The PDK used here is ASAP7 with modified .lib files: the timing, capacitance and power values were changed, while the .lef, .gds and wire RC files are unchanged. All results below are for the modified .lib, and differ from what the original PDK gives.

<file path="src/rtl/jk_defs.sv">
`default_nettype none
// +--------------------------------------------------------------------------+
// | Package  : jk_defs                                                       |
// | Brief    : JK cell mode encodings and parameter range helper.            |
// | Revision : 1.0                                                           |
// +--------------------------------------------------------------------------+
package jk_defs;

  // Cell modes, encoded as {j, k}
  localparam logic [1:0] JK_HOLD   = 2'b00;
  localparam logic [1:0] JK_RESET  = 2'b01;
  localparam logic [1:0] JK_SET    = 2'b10;
  localparam logic [1:0] JK_TOGGLE = 2'b11;

  function automatic bit max_count_ok(input int width, input int max_count);
    return (width >= 1) && (width <= 16) &&
           (max_count > 0) && (max_count <= ((1 << width) - 1));
  endfunction

endpackage
`default_nettype wire

</file>
<file path="src/rtl/jk_cell.sv">
`default_nettype none
// +--------------------------------------------------------------------------+
// | Module   : jk_cell                                                       |
// | Brief    : Single-bit JK flip-flop with asynchronous active-high reset.  |
// | Revision : 1.0                                                           |
// +--------------------------------------------------------------------------+
module jk_cell
  import jk_defs::*;
(
  input  logic clk,
  input  logic rst,
  input  logic j,
  input  logic k,
  output logic q,
  output logic qnot
);

  logic r_q;

  always_ff @(posedge clk or posedge rst) begin
    if (rst) begin
      r_q <= 1'b0;
    end else begin
      case ({j, k})
        JK_HOLD:   r_q <= r_q;
        JK_RESET:  r_q <= 1'b0;
        JK_SET:    r_q <= 1'b1;
        JK_TOGGLE: r_q <= ~r_q;
        default:   r_q <= r_q;
      endcase
    end
  end

  assign q    = r_q;
  assign qnot = ~r_q;

endmodule
`default_nettype wire

</file>
<file path="src/rtl/jk_mod_counter.sv">
`default_nettype none
// +--------------------------------------------------------------------------+
// | Module   : jk_mod_counter                                                |
// | Brief    : Modulo up/down counter with load, built from JK cells.        |
// | Revision : 1.0                                                           |
// +--------------------------------------------------------------------------+
module jk_mod_counter
  import jk_defs::*;
#(
  parameter int WIDTH     = 4,
  parameter int MAX_COUNT = 9
) (
  input  logic             clk,
  input  logic             rst,
  input  logic             en,
  input  logic             up,
  input  logic             load,
  input  logic [WIDTH-1:0] din,
  output logic [WIDTH-1:0] q,
  output logic [WIDTH-1:0] qnot,
  output logic             tc
);

  localparam logic [WIDTH-1:0] c_max  = WIDTH'(MAX_COUNT);
  localparam logic [WIDTH-1:0] c_zero = '0;
  localparam logic [WIDTH-1:0] c_one  = WIDTH'(1);

  if (!max_count_ok(WIDTH, MAX_COUNT)) begin : g_bad_param
    $error("jk_mod_counter: MAX_COUNT out of range for WIDTH");
  end

  logic [WIDTH-1:0] w_q;
  logic [WIDTH-1:0] w_qnot;
  logic [WIDTH-1:0] w_next;
  logic [WIDTH-1:0] w_j;
  logic [WIDTH-1:0] w_k;

  always_comb begin
    w_next = w_q;
    if (load) begin
      w_next = (din > c_max) ? c_max : din;
    end else if (en) begin
      // An out-of-range state recovers to zero regardless of direction
      if (w_q > c_max) begin
        w_next = c_zero;
      end else if (up) begin
        w_next = (w_q == c_max) ? c_zero : (w_q + c_one);
      end else begin
        w_next = (w_q == c_zero) ? c_max : (w_q - c_one);
      end
    end
  end

  // Only set/reset/hold are ever requested: J and K are never both high
  assign w_j = w_next & ~w_q;
  assign w_k = ~w_next & w_q;

  for (genvar i = 0; i < WIDTH; i++) begin : g_cells
    jk_cell u_cell (
      .clk  (clk),
      .rst  (rst),
      .j    (w_j[i]),
      .k    (w_k[i]),
      .q    (w_q[i]),
      .qnot (w_qnot[i])
    );
  end

  assign q    = w_q;
  assign qnot = w_qnot;
  assign tc   = en & ~load & ((up & (w_q == c_max)) | (~up & (w_q == c_zero)));

endmodule
`default_nettype wire

</file>
<file path="config.mk">
export PLATFORM = asap7
export DESIGN_NAME = jk_mod_counter
export DESIGN_NICKNAME = d
export VERILOG_FILES = /design/src/rtl/jk_defs.sv /design/src/rtl/jk_cell.sv /design/src/rtl/jk_mod_counter.sv
export SDC_FILE = /design/constraint.sdc
export NUM_CORES = 1
export LEC_CHECK = 0
export BUFFER_PORTS_ARGS = -buffer_cell BUFx2_ASAP7_75t_R
export CAP_MARGIN = 20
export CORE_AREA = 1 1 5.1 5.3
export CORNER = WC
export CTS_CLUSTER_DIAMETER = 25
export DETAILED_ROUTE_END_ITERATION = 8
export DIE_AREA = 0 0 6.1 6.3
export PLACE_DENSITY = 0.71
export SKIP_LAST_GASP = 1
export SLEW_MARGIN = 20
export SYNTH_ARGS = -nofsm -noshare
export SYNTH_HDL_FRONTEND = slang
export SYNTH_SLANG_ARGS = --single-unit
export WC_NLDM_LIB_FILES = /design/modified/asap7sc7p5t_AO_RVT_SS_nldm_211120.lib /design/modified/asap7sc7p5t_INVBUF_RVT_SS_nldm_220122.lib /design/modified/asap7sc7p5t_OA_RVT_SS_nldm_211120.lib /design/modified/asap7sc7p5t_SIMPLE_RVT_SS_nldm_211120.lib /design/modified/asap7sc7p5t_SEQ_RVT_SS_nldm_220123.lib
</file>
<file path="constraint.sdc">
# times in ps, capacitances in fF
create_clock -name clk -period 636 [get_ports clk]
set_clock_uncertainty 15 [all_clocks]
set_input_delay 63.6 -clock clk [delete_from_list [all_inputs] [get_ports clk]]
set_output_delay 63.6 -clock clk [all_outputs]
set_load 3 [all_outputs]
</file>
<file path="asap7_excerpts/config.mk">
# Excerpt of asap7/config.mk
# A value set with ?= is a default, which the design's own settings replace.
export DONT_USE_CELLS          = *x1p*_ASAP7* *xp*_ASAP7*
export DONT_USE_CELLS          += SDF* ICG*
export IO_PLACER_H             ?= M4
export IO_PLACER_V             ?= M5
export MIN_ROUTING_LAYER       ?= M2
export MIN_CLK_ROUTING_LAYER   ?= M4
export MAX_ROUTING_LAYER       ?= M7
</file>
<file path="asap7_excerpts/tech.lef">
# Excerpt of asap7/lef/asap7_tech_1x_201209.lef
LAYER M2
  TYPE ROUTING ;
  DIRECTION HORIZONTAL ;
  WIDTH 0.018 ;
  PITCH 0.045 0.036 ;
END M2
LAYER M3
  TYPE ROUTING ;
  DIRECTION VERTICAL ;
  PITCH 0.036 ;
  WIDTH 0.018 ;
END M3
LAYER M4
  TYPE ROUTING ;
  DIRECTION HORIZONTAL ;
  PITCH 0.048 ;
  WIDTH 0.024 ;
END M4
LAYER M5
  TYPE ROUTING ;
  DIRECTION VERTICAL ;
  PITCH 0.048 ;
  WIDTH 0.024 ;
END M5
LAYER M6
  TYPE ROUTING ;
  DIRECTION HORIZONTAL ;
  PITCH 0.064 ;
  WIDTH 0.032 ;
END M6
LAYER M7
  TYPE ROUTING ;
  DIRECTION VERTICAL ;
  PITCH 0.064 ;
  WIDTH 0.032 ;
  TYPE ROUTING ;
  DIRECTION VERTICAL ;
END M7
# Excerpt of asap7/lef/asap7sc7p5t_28_R_1x_220121a.lef
SITE asap7sc7p5t
  CLASS CORE ;
  SIZE 0.054 BY 0.270 ;
END asap7sc7p5t
</file>
<file path="asap7_excerpts/setRC.tcl">
# Excerpt of asap7/setRC.tcl
# kohm/um and fF/um, for estimates until the routed wires are extracted.
set_layer_rc -layer M2 -resistance 4.62311E-02 -capacitance 1.84542E-01
set_layer_rc -layer M3 -resistance 3.63251E-02 -capacitance 1.53955E-01
set_layer_rc -layer M4 -resistance 2.03083E-02 -capacitance 1.89434E-01
set_layer_rc -layer M5 -resistance 1.93005E-02 -capacitance 1.71593E-01
set_layer_rc -layer M6 -resistance 1.18619E-02 -capacitance 1.76146E-01
set_layer_rc -layer M7 -resistance 1.25311E-02 -capacitance 1.47030E-01
set_wire_rc -signal -resistance 3.23151E-02 -capacitance 1.73323E-01
set_wire_rc -clock -resistance 5.13971E-02 -capacitance 1.44549E-01
</file>
<file path="asap7_excerpts/modified/cells.lib">
/* Modified .lib (not the original ASAP7 values) */
/* An excerpt, not the whole library; the values are the modified ones that the flow read. It holds,
   for a selection of cell families, the type with the most instances after synthesis of run 1. Some
   cells of the worst setup path after synthesis of run 1 are included. Delay tables are given for
   some arcs of that path, cut to the rows and columns near its slews and loads. Of an arc's
   conditions, only those that set its delay on the path are kept. The other tables are samples, cut
   to their first index points. All files have the units and conditions of the first. Other cells,
   attributes and tables are omitted. */
/* /design/modified/asap7sc7p5t_AO_RVT_SS_nldm_211120.lib (modified) */
library (asap7sc7p5t_AO_RVT_SS_nldm_211120) {
  delay_model : table_lookup;
  capacitive_load_unit (1,ff);
  leakage_power_unit : "1pW";
  time_unit : "1ps";
  voltage_unit : "1V";
  input_threshold_pct_fall : 50;
  input_threshold_pct_rise : 50;
  nom_voltage : 0.63;
  output_threshold_pct_fall : 50;
  output_threshold_pct_rise : 50;
  slew_lower_threshold_pct_fall : 10;
  slew_lower_threshold_pct_rise : 10;
  slew_upper_threshold_pct_fall : 90;
  slew_upper_threshold_pct_rise : 90;
  lu_table_template (delay_template_7x7_x1) {
    variable_1 : input_net_transition;
    variable_2 : total_output_net_capacitance;
  }
  cell (AO21x1_ASAP7_75t_R) {
    area : 0.08748;
    leakage_power () {
      value : 2919.89;
    }
    pin (Y) {
      direction : output;
      function : "(A1 * A2) + (B)";
      timing () {
        related_pin : "A1";
        timing_sense : positive_unate;
        timing_type : combinational;
        cell_rise (delay_template_7x7_x1) {
          index_1 ("5, 10");
          index_2 ("0.72, 1.44");
          values ( \
            "13.9823, 16.9577", \
            "14.6978, 17.675" \
          );
        }
      }
    }
    pin (A1) {
      direction : input;
      capacitance : 0.540231;
    }
    pin (A2) {
      direction : input;
      capacitance : 0.554665;
    }
    pin (B) {
      direction : input;
      capacitance : 0.555598;
    }
  }
}
/* /design/modified/asap7sc7p5t_INVBUF_RVT_SS_nldm_220122.lib (modified) */
library (asap7sc7p5t_INVBUF_RVT_SS_nldm_211120) {
  lu_table_template (delay_template_7x7_x1) {
    variable_1 : input_net_transition;
    variable_2 : total_output_net_capacitance;
  }
  power_lut_template (power_template_7x7_x1) {
    variable_1 : input_transition_time;
    variable_2 : total_output_net_capacitance;
  }
  cell (BUFx12f_ASAP7_75t_R) {
    area : 0.26244;
    pin (Y) {
      direction : output;
      function : "A";
      timing () {
        related_pin : "A";
        timing_sense : positive_unate;
        timing_type : combinational;
        cell_fall (delay_template_7x7_x1) {
          index_1 ("20, 40, 80, 160");
          index_2 ("5.76, 11.52, 23.04");
          values ( \
            "22.6663, 25.3813, 29.9081", \
            "28.0061, 30.7834, 35.339", \
            "35.7766, 38.703, 43.4797", \
            "46.0861, 49.3157, 54.3896" \
          );
        }
      }
    }
    pin (A) {
      direction : input;
      capacitance : 2.28458;
    }
  }
  cell (BUFx2_ASAP7_75t_R) {
    area : 0.0729;
    leakage_power () {
      value : 2734.55;
    }
    pin (Y) {
      direction : output;
      function : "A";
      internal_power () {
        related_pin : "A";
        rise_power (power_template_7x7_x1) {
          index_1 ("5, 10, 20");
          index_2 ("1.44, 2.88");
          values ( \
            "0.112286, 0.1174", \
            "0.110734, 0.115677", \
            "0.107318, 0.111507" \
          );
        }
      }
    }
    pin (A) {
      direction : input;
      capacitance : 0.531825;
    }
  }
  cell (INVx1_ASAP7_75t_R) {
    area : 0.04374;
    leakage_power () {
      value : 1477.96;
    }
    pin (Y) {
      direction : output;
      function : "!A";
      timing () {
        related_pin : "A";
        timing_sense : negative_unate;
        timing_type : combinational;
        cell_rise (delay_template_7x7_x1) {
          index_1 ("5, 10");
          index_2 ("0.72, 1.44");
          values ( \
            "5.2661, 7.75035", \
            "6.20392, 8.7053" \
          );
        }
      }
    }
    pin (A) {
      direction : input;
      capacitance : 0.665581;
    }
  }
}
/* /design/modified/asap7sc7p5t_OA_RVT_SS_nldm_211120.lib (modified) */
library (asap7sc7p5t_OA_RVT_SS_nldm_211120) {
  lu_table_template (delay_template_7x7_x1) {
    variable_1 : input_net_transition;
    variable_2 : total_output_net_capacitance;
  }
  cell (OA211x2_ASAP7_75t_R) {
    area : 0.11664;
    pin (Y) {
      direction : output;
      function : "(A1 * B * C) + (A2 * B * C)";
      timing () {
        related_pin : "B";
        timing_sense : positive_unate;
        timing_type : combinational;
        when : "(A1 * A2 * C)";
        cell_fall (delay_template_7x7_x1) {
          index_1 ("10, 20, 40");
          index_2 ("1.44, 2.88");
          values ( \
            "35.3398, 39.3862", \
            "37.4215, 41.4662", \
            "41.9873, 46.0294" \
          );
        }
      }
    }
    pin (A1) {
      direction : input;
      capacitance : 0.493245;
    }
    pin (A2) {
      direction : input;
      capacitance : 0.524729;
    }
    pin (B) {
      direction : input;
      capacitance : 0.397787;
    }
    pin (C) {
      direction : input;
      capacitance : 0.40892;
    }
  }
  cell (OA21x2_ASAP7_75t_R) {
    area : 0.10206;
    leakage_power () {
      value : 5066.23;
    }
    pin (Y) {
      direction : output;
      function : "(A1 * B) + (A2 * B)";
    }
    pin (A1) {
      direction : input;
      capacitance : 0.559175;
    }
    pin (A2) {
      direction : input;
      capacitance : 0.591787;
    }
    pin (B) {
      direction : input;
      capacitance : 0.579453;
    }
  }
}
/* /design/modified/asap7sc7p5t_SIMPLE_RVT_SS_nldm_211120.lib (modified) */
library (asap7sc7p5t_SIMPLE_RVT_SS_nldm_211120) {
  lu_table_template (delay_template_7x7_x1) {
    variable_1 : input_net_transition;
    variable_2 : total_output_net_capacitance;
  }
  power_lut_template (power_template_7x7_x1) {
    variable_1 : input_transition_time;
    variable_2 : total_output_net_capacitance;
  }
  cell (AND3x1_ASAP7_75t_R) {
    area : 0.08748;
    leakage_power () {
      value : 2110.92;
    }
    pin (Y) {
      direction : output;
      function : "(A * B * C)";
      internal_power () {
        related_pin : "C";
        rise_power (power_template_7x7_x1) {
          index_1 ("5, 10");
          index_2 ("0.72, 1.44, 2.88");
          values ( \
            "0.0735016, 0.076233, 0.0790414", \
            "0.0717475, 0.0744182, 0.0772238" \
          );
        }
      }
    }
    pin (A) {
      direction : input;
      capacitance : 0.647428;
    }
    pin (B) {
      direction : input;
      capacitance : 0.603137;
    }
    pin (C) {
      direction : input;
      capacitance : 0.602205;
    }
  }
  cell (AND4x1_ASAP7_75t_R) {
    area : 0.10206;
    pin (Y) {
      direction : output;
      function : "(A * B * C * D)";
      timing () {
        related_pin : "D";
        timing_sense : positive_unate;
        timing_type : combinational;
        cell_fall (delay_template_7x7_x1) {
          index_1 ("5, 10, 20");
          index_2 ("0.72, 1.44, 2.88");
          values ( \
            "17.7767, 20.9261, 26.5925", \
            "19.1869, 22.3242, 28.0014", \
            "21.8837, 25.0276, 30.6955" \
          );
        }
      }
    }
    pin (A) {
      direction : input;
      capacitance : 0.652612;
    }
    pin (B) {
      direction : input;
      capacitance : 0.60291;
    }
    pin (C) {
      direction : input;
      capacitance : 0.598625;
    }
    pin (D) {
      direction : input;
      capacitance : 0.621248;
    }
  }
  cell (NOR2x1_ASAP7_75t_R) {
    area : 0.08748;
    leakage_power () {
      value : 2204.62;
    }
    pin (Y) {
      direction : output;
      function : "(!A * !B)";
      timing () {
        related_pin : "A";
        timing_sense : negative_unate;
        timing_type : combinational;
        cell_rise (delay_template_7x7_x1) {
          index_1 ("5, 10, 20");
          index_2 ("0.72, 1.44, 2.88");
          values ( \
            "10.7374, 14.318, 21.401", \
            "11.9941, 15.6013, 22.7134", \
            "14.1697, 17.8038, 24.9592" \
          );
        }
      }
    }
    pin (A) {
      direction : input;
      capacitance : 1.25987;
    }
    pin (B) {
      direction : input;
      capacitance : 1.28058;
    }
  }
  cell (OR3x1_ASAP7_75t_R) {
    area : 0.08748;
    leakage_power () {
      value : 1790.59;
    }
    pin (Y) {
      direction : output;
      function : "(A) + (B) + (C)";
    }
    pin (A) {
      direction : input;
      capacitance : 0.686474;
    }
    pin (B) {
      direction : input;
      capacitance : 0.638629;
    }
    pin (C) {
      direction : input;
      capacitance : 0.63928;
    }
  }
  cell (OR5x1_ASAP7_75t_R) {
    area : 0.11664;
    pin (Y) {
      direction : output;
      function : "(A) + (B) + (C) + (D) + (E)";
      timing () {
        related_pin : "E";
        timing_sense : positive_unate;
        timing_type : combinational;
        cell_fall (delay_template_7x7_x1) {
          index_1 ("5, 10");
          index_2 ("0.72, 1.44");
          values ( \
            "50.8602, 55.9657", \
            "51.6974, 56.805" \
          );
        }
      }
    }
    pin (A) {
      direction : input;
      capacitance : 0.603822;
    }
    pin (B) {
      direction : input;
      capacitance : 0.543424;
    }
    pin (C) {
      direction : input;
      capacitance : 0.541493;
    }
    pin (D) {
      direction : input;
      capacitance : 0.543092;
    }
    pin (E) {
      direction : input;
      capacitance : 0.589587;
    }
  }
  cell (TIEHIx1_ASAP7_75t_R) {
    area : 0.04374;
    leakage_power () {
      value : 1.38808;
    }
    pin (H) {
      direction : output;
      function : "1";
    }
  }
  cell (XNOR2x1_ASAP7_75t_R) {
    area : 0.17496;
    leakage_power () {
      value : 4786.03;
    }
    pin (Y) {
      direction : output;
      function : "(A * B) + (!A * !B)";
      timing () {
        related_pin : "A";
        timing_sense : positive_unate;
        timing_type : combinational;
        when : "B";
        cell_fall (delay_template_7x7_x1) {
          index_1 ("10, 20, 40");
          index_2 ("0.72, 1.44, 2.88");
          values ( \
            "20.8191, 23.3462, 28.0815", \
            "23.2835, 25.8573, 30.7535", \
            "27.864, 30.535, 35.4493" \
          );
        }
      }
    }
    pin (A) {
      direction : input;
      capacitance : 1.90855;
    }
    pin (B) {
      direction : input;
      capacitance : 1.92063;
    }
  }
}
/* /design/modified/asap7sc7p5t_SEQ_RVT_SS_nldm_220123.lib (modified) */
library (asap7sc7p5t_SEQ_RVT_SS_nldm_220123) {
  lu_table_template (delay_template_7x7) {
    variable_1 : input_net_transition;
    variable_2 : total_output_net_capacitance;
  }
  power_lut_template (passive_power_template_7x1) {
    variable_1 : input_transition_time;
  }
  cell (DFFASRHQNx1_ASAP7_75t_R) {
    area : 0.37908;
    leakage_power () {
      value : 7808.56;
    }
    pin (QN) {
      direction : output;
      function : "IQN";
      timing () {
        related_pin : "CLK";
        timing_sense : non_unate;
        timing_type : rising_edge;
        cell_fall (delay_template_7x7) {
          index_1 ("5, 10");
          index_2 ("1.44, 2.88");
          values ( \
            "71.7587, 83.1152", \
            "73.2413, 84.6" \
          );
        }
      }
    }
    pin (CLK) {
      direction : input;
      capacitance : 0.429642;
      internal_power () {
        when : "(!D * !RESETN * !SETN * !QN)";
        rise_power (passive_power_template_7x1) {
          index_1 ("5, 10");
          values ( \
            "0.135852, 0.134845" \
          );
        }
      }
    }
    pin (D) {
      direction : input;
      capacitance : 0.522533;
    }
    pin (RESETN) {
      direction : input;
      capacitance : 0.696985;
    }
    pin (SETN) {
      direction : input;
      capacitance : 1.01615;
    }
    ff (IQN,IQNN) {
      clear : "!SETN";
      clocked_on : "CLK";
      next_state : "!D";
      preset : "!RESETN";
    }
  }
}
</file>
Results with the modified .lib:
After elaboration in Yosys (flattened, before gate mapping)
Cells that the tools add are included.
Word-level totals
  register bits: 4
  bits of input ports: 9
  output and inout bits: 9
  logic and storage cells: 52
Cells by class
  add/subtract/negate cells: 2
  magnitude comparators: 2
  eq/ne operators: 13
  mux-type cells: 11
  bitwise logic cells: 15
  reductions and logical operators: 5
Operators with widths (number)
  4-bit two-way mux: 7
  2-bit == test, second input constant: 8
  1-bit one-hot mux with 3 select lines: 4
  4-bit bitwise AND: 2
  2-bit by 1-bit == test with 1-bit output, second input constant: 4
  4-bit greater-than comparator, second input constant: 2
  2-bit zero test: 4
  4-bit inverter: 2
  1-bit inverter: 6
  4-bit by 1-bit adder with 4-bit output, second input constant: 1
  1-bit bitwise AND: 4
  4-bit == test, second input constant: 1
  4-bit zero test: 1
  4-bit by 1-bit subtractor with 4-bit output, second input constant: 1
  1-bit bitwise OR: 1

Depth between registers and ports, before layout
Gate-level depths: netlist of run 1.
  word-level depth: 10
  depth in mapped cells: 5
  gate-level depth less buffers: 4

Cells and area by module
A second synthesis of run 1 with hierarchy kept.
Unflattened totals
  cell total of the unflattened synthesis: 88
  area, all modules: 9.200 µm²
Modules (own cells, without submodules)
  jk_mod_counter: times used 1, cells each 64, area an instance 6.284 µm², seq. area each 0.000 µm²
  jk_cell: times used 4, cells each 6, area an instance 0.729 µm², seq. area each 0.379 µm²

Least setup slack after synthesis of run 1
OpenSTA, ideal clock, no wires.
  kind: reg2reg
  from: register g_cells[0].u_cell.r_q
  to: register g_cells[3].u_cell.r_q
  library setup time: 9.4 ps
  arrival: 235.0 ps
  data required time: 611.6 ps
  path slack: 376.6 ps
  cell stages (with the launch flop): 6
  buffers on the path: 1
  cells stage by stage: DFFASRHQNx1 -> BUFx12f -> XNOR2x1 -> AND4x1 -> OR5x1 -> OA211x2
On the way
  longest elaborated chain between the ends: 10
  elaborated cells on any way between the ends: 19
Ends and longest elaborated chain
  start: declaration: line jk_cell.sv:18  | logic r_q;
  start signal: assignment: line jk_cell.sv:25  | JK_HOLD: r_q <= r_q;
  start signal: assignment: line jk_cell.sv:28  | JK_TOGGLE: r_q <= ~r_q;
  start signal: assignment: line jk_cell.sv:29  | default: r_q <= r_q;
  4-bit by 1-bit subtractor with 4-bit output (tied with other cells): line jk_mod_counter.sv:49  | w_next = (w_q == c_zero) ? c_max : (w_q - c_one);
  4-bit two-way mux, on equally long branches: line jk_mod_counter.sv:49, jk_mod_counter.sv:47
  4-bit two-way mux: line jk_mod_counter.sv:46  | end else if (up) begin
  4-bit two-way mux *: line jk_mod_counter.sv:44  | if (w_q > c_max) begin
  4-bit two-way mux *: line jk_mod_counter.sv:42  | end else if (en) begin
  4-bit two-way mux *: line jk_mod_counter.sv:40  | if (load) begin
  4-bit inverter: line jk_mod_counter.sv:56  | assign w_k = ~w_next & w_q;
  4-bit bitwise AND: line jk_mod_counter.sv:56
  2-bit by 1-bit == test with 1-bit output or 2-bit == test (tied branches): line jk_cell.sv:24  | case ({j, k})
  1-bit one-hot mux with 3 select lines: line jk_cell.sv:24
  end signal: assignment: line jk_cell.sv:25
  end signal: assignment: line jk_cell.sv:28
  end signal: assignment: line jk_cell.sv:29
  end: declaration: line jk_cell.sv:18
Mark *: on every way between the ends. The rest lies on a longest branch, timed or not.
A chain may end at the register's enable or synchronous reset.

Worst setup path in the final report of run 1
  from: register g_cells[0].u_cell.r_q
  to: output port tc
On the way
  longest elaborated chain between the ends: 4
  elaborated cells on any way between the ends: 6
Ends and longest elaborated chain
  4-bit == test or 4-bit zero test (tied branches): line jk_mod_counter.sv:71  | assign tc = en & ~load & ((up & (w_q == c_max)) | (~up & (w_q == c_zero)));
  1-bit bitwise AND: line jk_mod_counter.sv:71
  1-bit bitwise OR *: line jk_mod_counter.sv:71
  1-bit bitwise AND *: line jk_mod_counter.sv:71
  end: declaration: line jk_mod_counter.sv:21  | output logic tc
Marks and branches as above.

Cells and area after synthesis of run 1, for the excerpt's cell types
Cells by type
  BUFx2: number 8, total area 0.583 µm²
  INVx1: number 8, total area 0.350 µm²
  AND3x1: number 5, total area 0.437 µm²
  AO21x1: number 5, total area 0.437 µm²
  DFFASRHQNx1: number 4, total area 1.516 µm²
  OA21x2: number 4, total area 0.408 µm²
  OR3x1: number 4, total area 0.350 µm²
  OA211x2: number 3, total area 0.350 µm²
  AND4x1: number 3, total area 0.306 µm²
  NOR2x1: number 3, total area 0.262 µm²
  BUFx12f: number 1, total area 0.262 µm²
  XNOR2x1: number 1, total area 0.175 µm²
  OR5x1: number 1, total area 0.117 µm²
  TIEHIx1: number 1, total area 0.044 µm²
  types not in the excerpt (9): number 13, total area 1.560 µm²
  total: number 64, total area 7.159 µm²

Worst setup path after synthesis of run 1, arc by arc
OpenSTA, ideal clock, no wires.
Launch
  kind: reg2reg
  clock arrival at the launching flip-flop: 0.0 ps
Arc by arc
  DFFASRHQNx1: arc CLK to QN, edges rise to fall, slew at the input 0.0 ps, load 2.82 fF, cell delay 81.1 ps, output arrival 81.1 ps
  BUFx12f: arc A to Y, edges fall to fall, slew at the input 47.5 ps, load 7.71 fF, cell delay 30.4 ps, output arrival 111.5 ps
  XNOR2x1: arc A to Y, edges fall to fall, slew at the input 12.2 ps, load 0.61 fF, cell delay 21.0 ps, output arrival 132.5 ps
  AND4x1: arc D to Y, edges fall to fall, slew at the input 12.4 ps, load 0.59 fF, cell delay 19.3 ps, output arrival 151.8 ps
  OR5x1: arc E to Y, edges fall to fall, slew at the input 8.9 ps, load 0.39 fF, cell delay 49.2 ps, output arrival 201.0 ps
  OA211x2: arc B to Y, edges fall to fall, slew at the input 16.2 ps, load 0.52 fF, cell delay 34.0 ps, output arrival 235.0 ps
At the end point
  arrival: 235.0 ps
  data required time: 611.6 ps
  path slack: 376.6 ps

Results with the modified .lib:
==> key figures, run 1 <==
Run
  – Max-cap violation count: 0

Synthesis
  – Mean post-synth cell area: 0.112 um2
  – Top FF cell, synth: DFFASRHQNx1
  – #FFs+latches synth: 4
  – Post-synthesis cell type count: 23
  – Top post-synthesis cells by area: DFFASRHQNx1 21%, BUFx2 8.1%, AND3x1 6.1%
  – Synthesized cell area: 7.16 um2
  – Share of the synthesized area in the top cell type: 0.212
  – Largest area contributor in the synthesized netlist: DFFASRHQNx1
  – Post-Synthesis Cells: 64
  – Register area share after synthesis: 0.212
  – Synth Warn #: 1
  – Ys async rst share: 1.00
  – Top cells by count, synth: 8 x BUFx2, 8 x INVx1, 5 x AND3x1, 5 x AO21x1

Clocking
  – TritonCTS clock tree: built
  – Reg clk slew, reported paths: 12 ps
  – Clock root buffer: BUFx2
  – Post-CTS Setup Inserts: 0
  – CTS Buf Count: 3
  – CTS max path bufs: 2
  – CTS sink count: 4
  – Resized Gates After CTS: 0
  – Hold buffer count at CTS: 0
  – H-tree depth: 1
  – Clk Latency, worst-skew pair: 39 ps

Placed design
  – IO buf count: 17
  – GP Congestion: 0.457
  – Pre-CTS WS: 337 ps
  – Detailed placement HPWL: 114 um

Pwr
  – Clock Power Share: 0.256
  – Pwr dens: 2560 mW/mm2
  – VDD IR max: 0.000629 V
  – Logic pwr share: 0.454
  – Sw Ratio: 0.491
  – Flop pwr share: 0.290
  – NetSw: 0.0104 mW
  – Int Pwr: 0.0106 mW
  – P_leak: 123 nW

Finish
  – Number of diodes: 0
  – Largest register FFs: 4
  – Synthesis-to-finish area growth: 15.3%
  – Final-stage net count: 85
  – Proportion of layout cells with a drive suffix above 1: 0.405

Status
  – Status: finished, final reports clean

STA
  – Relative max-transition margin: 0.597
  – RSZ-0062 raised after global routing: no
  – Hold Fails Final Rpt: 0
  – Final Hold Slack: 14.7 ps
  – Total Neg Setup Slack: 0 ps
  – Fin. max-slew vios: 0
  – Crit share post-route: 0.534
  – Max Freq: 2950 MHz
  – Setup violators final: 0
  – Worst-Margin Slew: 129 ps
  – Worst Slack Setup Final: 297 ps
  – Tmin final: 339 ps

GRT
  – Largest net degree at the start of global routing: 13
  – First-pass GRT wire length: 233 um
  – Vias in the first global route: 577
  – Overall Global Routing Usage: 0.0479
  – Gr ovfl total: 0

Floorplan
  – Die X: 6.10 um
  – Ports: 18
  – Die area: 38.4 um2
  – Die H: 6.30 um
  – Number of cell rows: 15
  – Initial cell density of the core: 0.436
  – Core ar.: 16.4 um2

Route
  – Drt wl/cell: 1.40 um
  – # DRC: 0
  – Via-to-Cell Ratio: 5.98
  – Vias: 622
  – Routed WL: 146 um
  – Detailed-router iteration count before antenna repair: 2
  – Antenna Nets Post-Route: 0
  – DRT iter0 DRCs: 9

Critical path
  – Start-to-end type of the worst setup path: reg -> out
  – Critical Path Fanout Max: 11
  – Crit path arrival time: 261 ps
  – Required time worst endpoint: 557 ps
  – Crit end category: primary output
  – Critical path launch point type: flip-flop

Worst hold path
  – Worst min path class: in -> async
-- path summary, 6_finish.rpt --
check / from / end / slack (ps) / depth (start not counted)
max reg2reg: g_cells[0].u_cell.q$_DFFE_PP0N_ / g_cells[3].u_cell.q$_DFFE_PP0N_ / 339 / 4
min: rst / g_cells[3].u_cell.q$_DFFE_PP0N_ / 15 / 2
max: g_cells[0].u_cell.q$_DFFE_PP0N_ / tc / 297 / 4
min reg2reg: g_cells[3].u_cell.q$_DFFE_PP0N_ / g_cells[2].u_cell.q$_DFFE_PP0N_ / 123 / 3
min in group clk: din[1] / g_cells[1].u_cell.q$_DFFE_PP0N_ / 44 / 3
max in group asynchronous: rst / g_cells[0].u_cell.q$_DFFE_PP0N_ / 578 / 2
-- critical path: stages, from the launching register on --
cell and delay, ps:
DFFASRHQNx1 118, INVx1 28, AND3x1 30, OA21x2 19
BUFx2 25
-- cell usage in the layout (no fill, tap or decap), drive strengths merged --
master and count:
AND2 1, AND3 5, AND4 4, AND5 3
AO21 5, AO221 1, AOI211 1, BUF 20
DFFASRHQN 4, INV 9, NOR2 3, OA21 4
OA211 3, OR3 4, OR4 1, OR5 1
TIEHI 4, XNOR2 1
-- power by group through the flow --
stage               clock network, mW  logic (mW)  registers, mW
finish                        0.00540     0.00960        0.00613
global route                  0.00560      0.0101        0.00628
CTS                           0.00540     0.00965        0.00613
detailed placement                  0     0.00963        0.00617
global placement                    0     0.00960        0.00613
floorplan                           0      0.0110        0.00467
-- cell type report --
cell class / instances / area, um2
Sequential cell: 4 / 1.52
Clock buffer: 3 / 0.219
Inverter: 9 / 0.408
Tap cell: 30 / 0.875
Fill cell: 92 / 8.15
Timing Repair Buffer: 17 / 1.24
Multi-Input combinational cell: 37 / 3.82
Tie cell: 4 / 0.175
-- metrics by stage --
step / power (mW) / area [um2] / cells / utilization
after floorplan: 0.0156 / 7.29 / 67 / -
after global placement: 0.0157 / 8.03 / 101 / 0.490
after detailed placement: 0.0158 / 8.03 / 101 / 0.490
after CTS: 0.0212 / 8.25 / 104 / 0.503
after global routing: 0.0220 / 8.25 / 104 / 0.503
final: 0.0211 / 8.25 / 104 / 0.503
-- logic make-up after synthesis --
kind of cell,count (synthesis),synth area share
buf+inv,22,0.248
simple gates,22,0.297
compound gates,14,0.212
flops,4,0.212
other cells,1,0.00611
xor+xnor,1,0.0244
-- per-layer routing --
layer	vias up	routed length [um]	track usage
M3	49	71	0.0960
M1	235	-	-
M2	325	48	0.0925
M6	0	0	0
M4	13	15	0.0115
M7	-	0	0
M5	0	10	0.0337
No activity file was read; power rests on OpenSTA's default activity.
==> run 2, diff against run 1 <==
- PLACE_DENSITY: 0.71 -> 0.73
- clock period: 636 -> 292 ps (I/O delays scaled with it)
Results with the modified .lib:
==> key figures, run 2 (same netlist as run 1, synthesis figures left out) <==
Critical path
  – Required time worst endpoint: 248 ps
  – Max stage delay on crit path: 105 ps
  – Reg2Reg Setup Slack: 33 ps
  – Crit end category: primary output
  – Cell family with most CP delay: flip-flops
  – Bufs and invs on worst path: 1
  – Slowest stage cell, crit path: DFFASRHQNx1
  – Critical Path Fanout Max: 9
  – Crit path arrival time: 237 ps
  – Start-to-end type of the worst setup path: reg -> out
  – Critical path launch point type: flip-flop
  – Crit-path cells: AND4x1 -> OA21x2 -> BUFx2

Finish
  – Synthesis-to-finish area growth: 24.0%
  – Commonest non-fill, non-tap cell in the layout: BUFx2
  – Final-stage net count: 93
  – Number of diodes: 0
  – Commonest cells after routing, fill and taps aside: 25 x BUFx2, 8 x INVx1, 5 x AO21x1, 5 x AND3x1
  – Proportion of layout cells with a drive suffix above 1: 0.463
  – Largest register FFs: 4

Clocking
  – CTS Buf Count: 3
  – H-tree depth: 1
  – Clock root buffer: BUFx2
  – TritonCTS clock tree: built
  – Clk Latency, worst-skew pair: 39 ps
  – Reg clk slew, reported paths: 12 ps
  – CTS max path bufs: 2
  – Resized Gates After CTS: 0
  – CTS sink count: 4

STA
  – Setup violators final: 0
  – Tmin final: 281 ps
  – Total Neg Setup Slack: 0 ps
  – Worst-Margin Slew: 100 ps
  – Max Freq: 3560 MHz
  – Relative max-transition margin: 0.686
  – Hold Fails Final Rpt: 0
  – RSZ-0062 raised after global routing: no
  – Fin. max-slew vios: 0
  – Crit share post-route: 0.963

Floorplan
  – Initial cell density of the core: 0.436
  – Number of cell rows: 15
  – Die area: 38.4 um2
  – Die X: 6.10 um
  – Die H: 6.30 um
  – Ports: 18
  – Core ar.: 16.4 um2

Route
  – M4 WL post-DR: 13 um
  – M3 Wirelength: 73 um
  – DRT iter0 DRCs: 12
  – Routed WL: 143 um
  – Detailed-router iteration count before antenna repair: 2
  – Drt wl/cell: 1.28 um
  – Antenna Nets Post-Route: 0
  – WL M2: 49 um
  – Via-to-Cell Ratio: 5.79
  – # DRC: 0
  – Highest routed metal layer: M5
  – Vias: 649

Pwr
  – P_leak: 136 nW
  – Power Total: 0.0488 mW
  – VDD IR max: 0.00110 V
  – Pwr dens: 5490 mW/mm2

GRT
  – Gr ovfl total: 0
  – Overall Global Routing Usage: 0.0501
  – Vias in the first global route: 586
  – Largest net degree at the start of global routing: 12
  – First-pass GRT wire length: 242 um

Status
  – Status: finished, final reports clean

Run
  – Max-cap violation count: 0

Placed design
  – IO buf count: 17
  – GP Congestion: 0.476
  – Detailed placement HPWL: 114 um

Worst hold path
  – Worst min path class: in -> reg
[run 2: what timing repair did]
action                                 CTS  global route
hold buffers                             2             0
endpoints found under the hold margin    4             0
setup buffers                            1             2
setup endpoints to repair                1             1
[run 2: metrics by stage]
stage	cells	setup WS [ps]	hold WS (ps)	area, um2	utilization
after floorplan	67	32.6	-0.134	7.29	-
after global placement	104	26.5	20.1	8.27	0.504
after detailed placement	104	23.1	20.2	8.27	0.504
after CTS	110	5.51	11.0	8.72	0.532
after global routing	112	2.98	10.0	8.88	0.541
final	112	10.9	10.5	8.88	0.541
[run 2: layout make-up]
cell class / count / area [um2]
fill: 98 / 7.52
multi-input combinational: 37 / 3.82
timing repair buffer: 25 / 1.87
sequential: 4 / 1.52
tap: 30 / 0.875
inverter: 9 / 0.408
clock buffer: 3 / 0.219
tie: 4 / 0.175
[run 2: per-layer routing]
layer  global-route usage  up-vias
M1                      -      250
M2                 0.0992      337
M3                  0.103       50
M4                 0.0126       12
M5                 0.0294        0
M6                      0        0
M7                      0        -
[run 2: path summary, 6_finish.rpt]
check / from / to / cells after the start
max: g_cells[2].u_cell.q$_DFFE_PP0N_ / tc / 3
min: din[1] / g_cells[1].u_cell.q$_DFFE_PP0N_ / 3
max reg2reg: g_cells[0].u_cell.q$_DFFE_PP0N_ / g_cells[3].u_cell.q$_DFFE_PP0N_ / 5
min reg2reg: g_cells[0].u_cell.q$_DFFE_PP0N_ / g_cells[0].u_cell.q$_DFFE_PP0N_ / 3
max in group asynchronous: rst / g_cells[2].u_cell.q$_DFFE_PP0N_ / 4
min in group asynchronous: rst / g_cells[1].u_cell.q$_DFFE_PP0N_ / 4
[run 2: where the power goes]
part           internal, mW  leakage, nW  switching, mW
logic                0.0105          112         0.0165
clock network       0.00662         4.10        0.00530
registers           0.00805         19.4        0.00167
[run 2: worst reg2reg max path, stage by stage (launching register included)]
cell and delay [ps]:
DFFASRHQNx1 65, BUFx3 36, XNOR2x1 29, AND4x1 21, OR5x1 50, OA211x2 35
==> run 3, diff against run 2 <==
- PLACE_DENSITY: 0.73 -> 0.71
- SLEW_MARGIN: 20 -> 15
- clock period: 292 -> 298 ps (I/O delays scaled with it)
Results with the modified .lib:
==> key figures, run 3 (same netlist as run 1, synthesis figures left out) <==
Placed design
  – GP Congestion: 0.457
  – IO buf count: 17
  – Pre-CTS WS: 33.0 ps
  – Detailed placement HPWL: 116 um

Pwr
  – Pwr dens: 5390 mW/mm2
  – P_leak: 129 nW
  – VDD IR max: 0.00119 V
  – Power Total: 0.0462 mW

Worst hold path
  – WHS Endpoint: g_cells[1].u_cell.q$_DFFE_PP0N_
  – Hold Path Origin: din[1]
  – Hold Crit Depth: 3
  – Worst min path class: in -> reg

Run
  – Max-cap violation count: 0

Finish
  – Commonest cells after routing, fill and taps aside: 23 x BUFx2, 8 x INVx1, 5 x AO21x1, 5 x AND3x1
  – Commonest non-fill, non-tap cell in the layout: BUFx2
  – Largest register FFs: 4
  – Number of diodes: 0
  – Proportion of layout cells with a drive suffix above 1: 0.436
  – Final-stage net count: 89
  – Synthesis-to-finish area growth: 19.5%
  – Fillers: 105

Route
  – Vias: 634
  – M4 WL post-DR: 19 um
  – Highest routed metal layer: M5
  – Antenna Nets Post-Route: 0
  – WL M2: 45 um
  – M3 Wirelength: 73 um
  – DRT iter0 DRCs: 1
  – Drt wl/cell: 1.37 um
  – # DRC: 0
  – Routed WL: 148 um
  – Via-to-Cell Ratio: 5.87
  – Detailed-router iteration count before antenna repair: 2

GRT
  – Vias in the first global route: 599
  – Largest net degree at the start of global routing: 13
  – Gr ovfl total: 0
  – First-pass GRT wire length: 255 um
  – Overall Global Routing Usage: 0.0535

Critical path
  – RR Endpoint: g_cells[3].u_cell.q$_DFFE_PP0N_
  – Crit path arrival time: 244 ps
  – Crit end category: primary output
  – Worst reg-to-reg path cell count: 5
  – R2r startpoint: g_cells[0].u_cell.q$_DFFE_PP0N_
  – Required time worst endpoint: 253 ps
  – Start-to-end type of the worst setup path: reg -> out
  – Critical Path Fanout Max: 8
  – Reg2Reg Setup Slack: 32 ps
  – Critical path launch point type: flip-flop

Status
  – Status: finished, final reports clean

Clocking
  – H-tree depth: 1
  – Clk Latency, worst-skew pair: 39 ps
  – CTS Buf Count: 3
  – CTS max path bufs: 2
  – Clock root buffer: BUFx2
  – CTS sink count: 4
  – Reg clk slew, reported paths: 13 ps
  – TritonCTS clock tree: built

Floorplan
  – Ports: 18
  – Number of cell rows: 15
  – Core ar.: 16.4 um2
  – Die X: 6.10 um
  – Initial cell density of the core: 0.436
  – Die H: 6.30 um
  – Die area: 38.4 um2

STA
  – Relative max-transition margin: 0.677
  – Crit share post-route: 0.969
  – Hold Fails Final Rpt: 0
  – Tmin final: 289 ps
  – Total Neg Setup Slack: 0 ps
  – Setup violators final: 0
  – RSZ-0062 raised after global routing: no
  – Fin. max-slew vios: 0
  – Worst-Margin Slew: 104 ps
  – Worst Slack Setup Final: 9.29 ps
  – Max Freq: 3460 MHz
run 3: cell count changes in the layout (fill, tap and decap cells not counted):
cell	before	now
BUFx3	3	1
BUFx2	25	23
run 3: power breakdown:
group,total [mW],switching (mW),internal [mW]
logic,0.0242,0.0150,0.00909
clock network,0.0117,0.00520,0.00649
registers,0.0103,0.00239,0.00789
total,0.0462,0.0226,0.0235
run 3: worst max path at each step:
stage	from	endpoint	depth (start not counted)
after floorplan	g_cells[0].u_cell.q$_DFFE_PP0N_	g_cells[3].u_cell.q$_DFFE_PP0N_	5
after global placement	g_cells[0].u_cell.q$_DFFE_PP0N_	g_cells[3].u_cell.q$_DFFE_PP0N_	5
after detailed placement	g_cells[0].u_cell.q$_DFFE_PP0N_	g_cells[3].u_cell.q$_DFFE_PP0N_	5
after CTS	g_cells[3].u_cell.q$_DFFE_PP0N_	tc	4
after global routing	g_cells[3].u_cell.q$_DFFE_PP0N_	tc	4
final	g_cells[3].u_cell.q$_DFFE_PP0N_	tc	4
run 3: metal layers:
| metal | up-vias | track usage |
|---|---|---|
| M5 | 0 | 0.0348 |
| M3 | 59 | 0.106 |
| M1 | 242 | - |
| M4 | 15 | 0.0206 |
| M7 | - | 0 |
| M6 | 0 | 0 |
| M2 | 318 | 0.101 |
run 3: per-stage QoR:
step                      cells   util  hold slack, ps  instance area, um2
after floorplan              67      -           0.466                7.29
after global placement      103  0.500            21.0                8.19
after detailed placement    103  0.500            21.3                8.19
after CTS                   108  0.522            10.0                8.56
after global routing        108  0.522            10.1                8.56
final                       108  0.522            10.8                8.56
run 3: critical path, stage by stage, from the launching register on:
cell and delay, ps:
DFFASRHQNx1 104, INVx2 25, AND3x1 30, OA21x2 19, BUFx2 25
run 3: cell type report:
cell class                 instances  area [um2]  share of cell area
tie                                4       0.175              0.0204
multi-input combinational         37        3.82               0.446
sequential                         4        1.52               0.177
timing repair buffer              21        1.55               0.181
inverter                           9       0.408              0.0477
tap                               30       0.875               0.102
clock buffer                       3       0.219              0.0256
run 3: repair_timing:
action                                 CTS  global route
hold buffers                             2             0
setup buffers                            0             0
resized for setup                        0             0
endpoints found under the hold margin    4             0
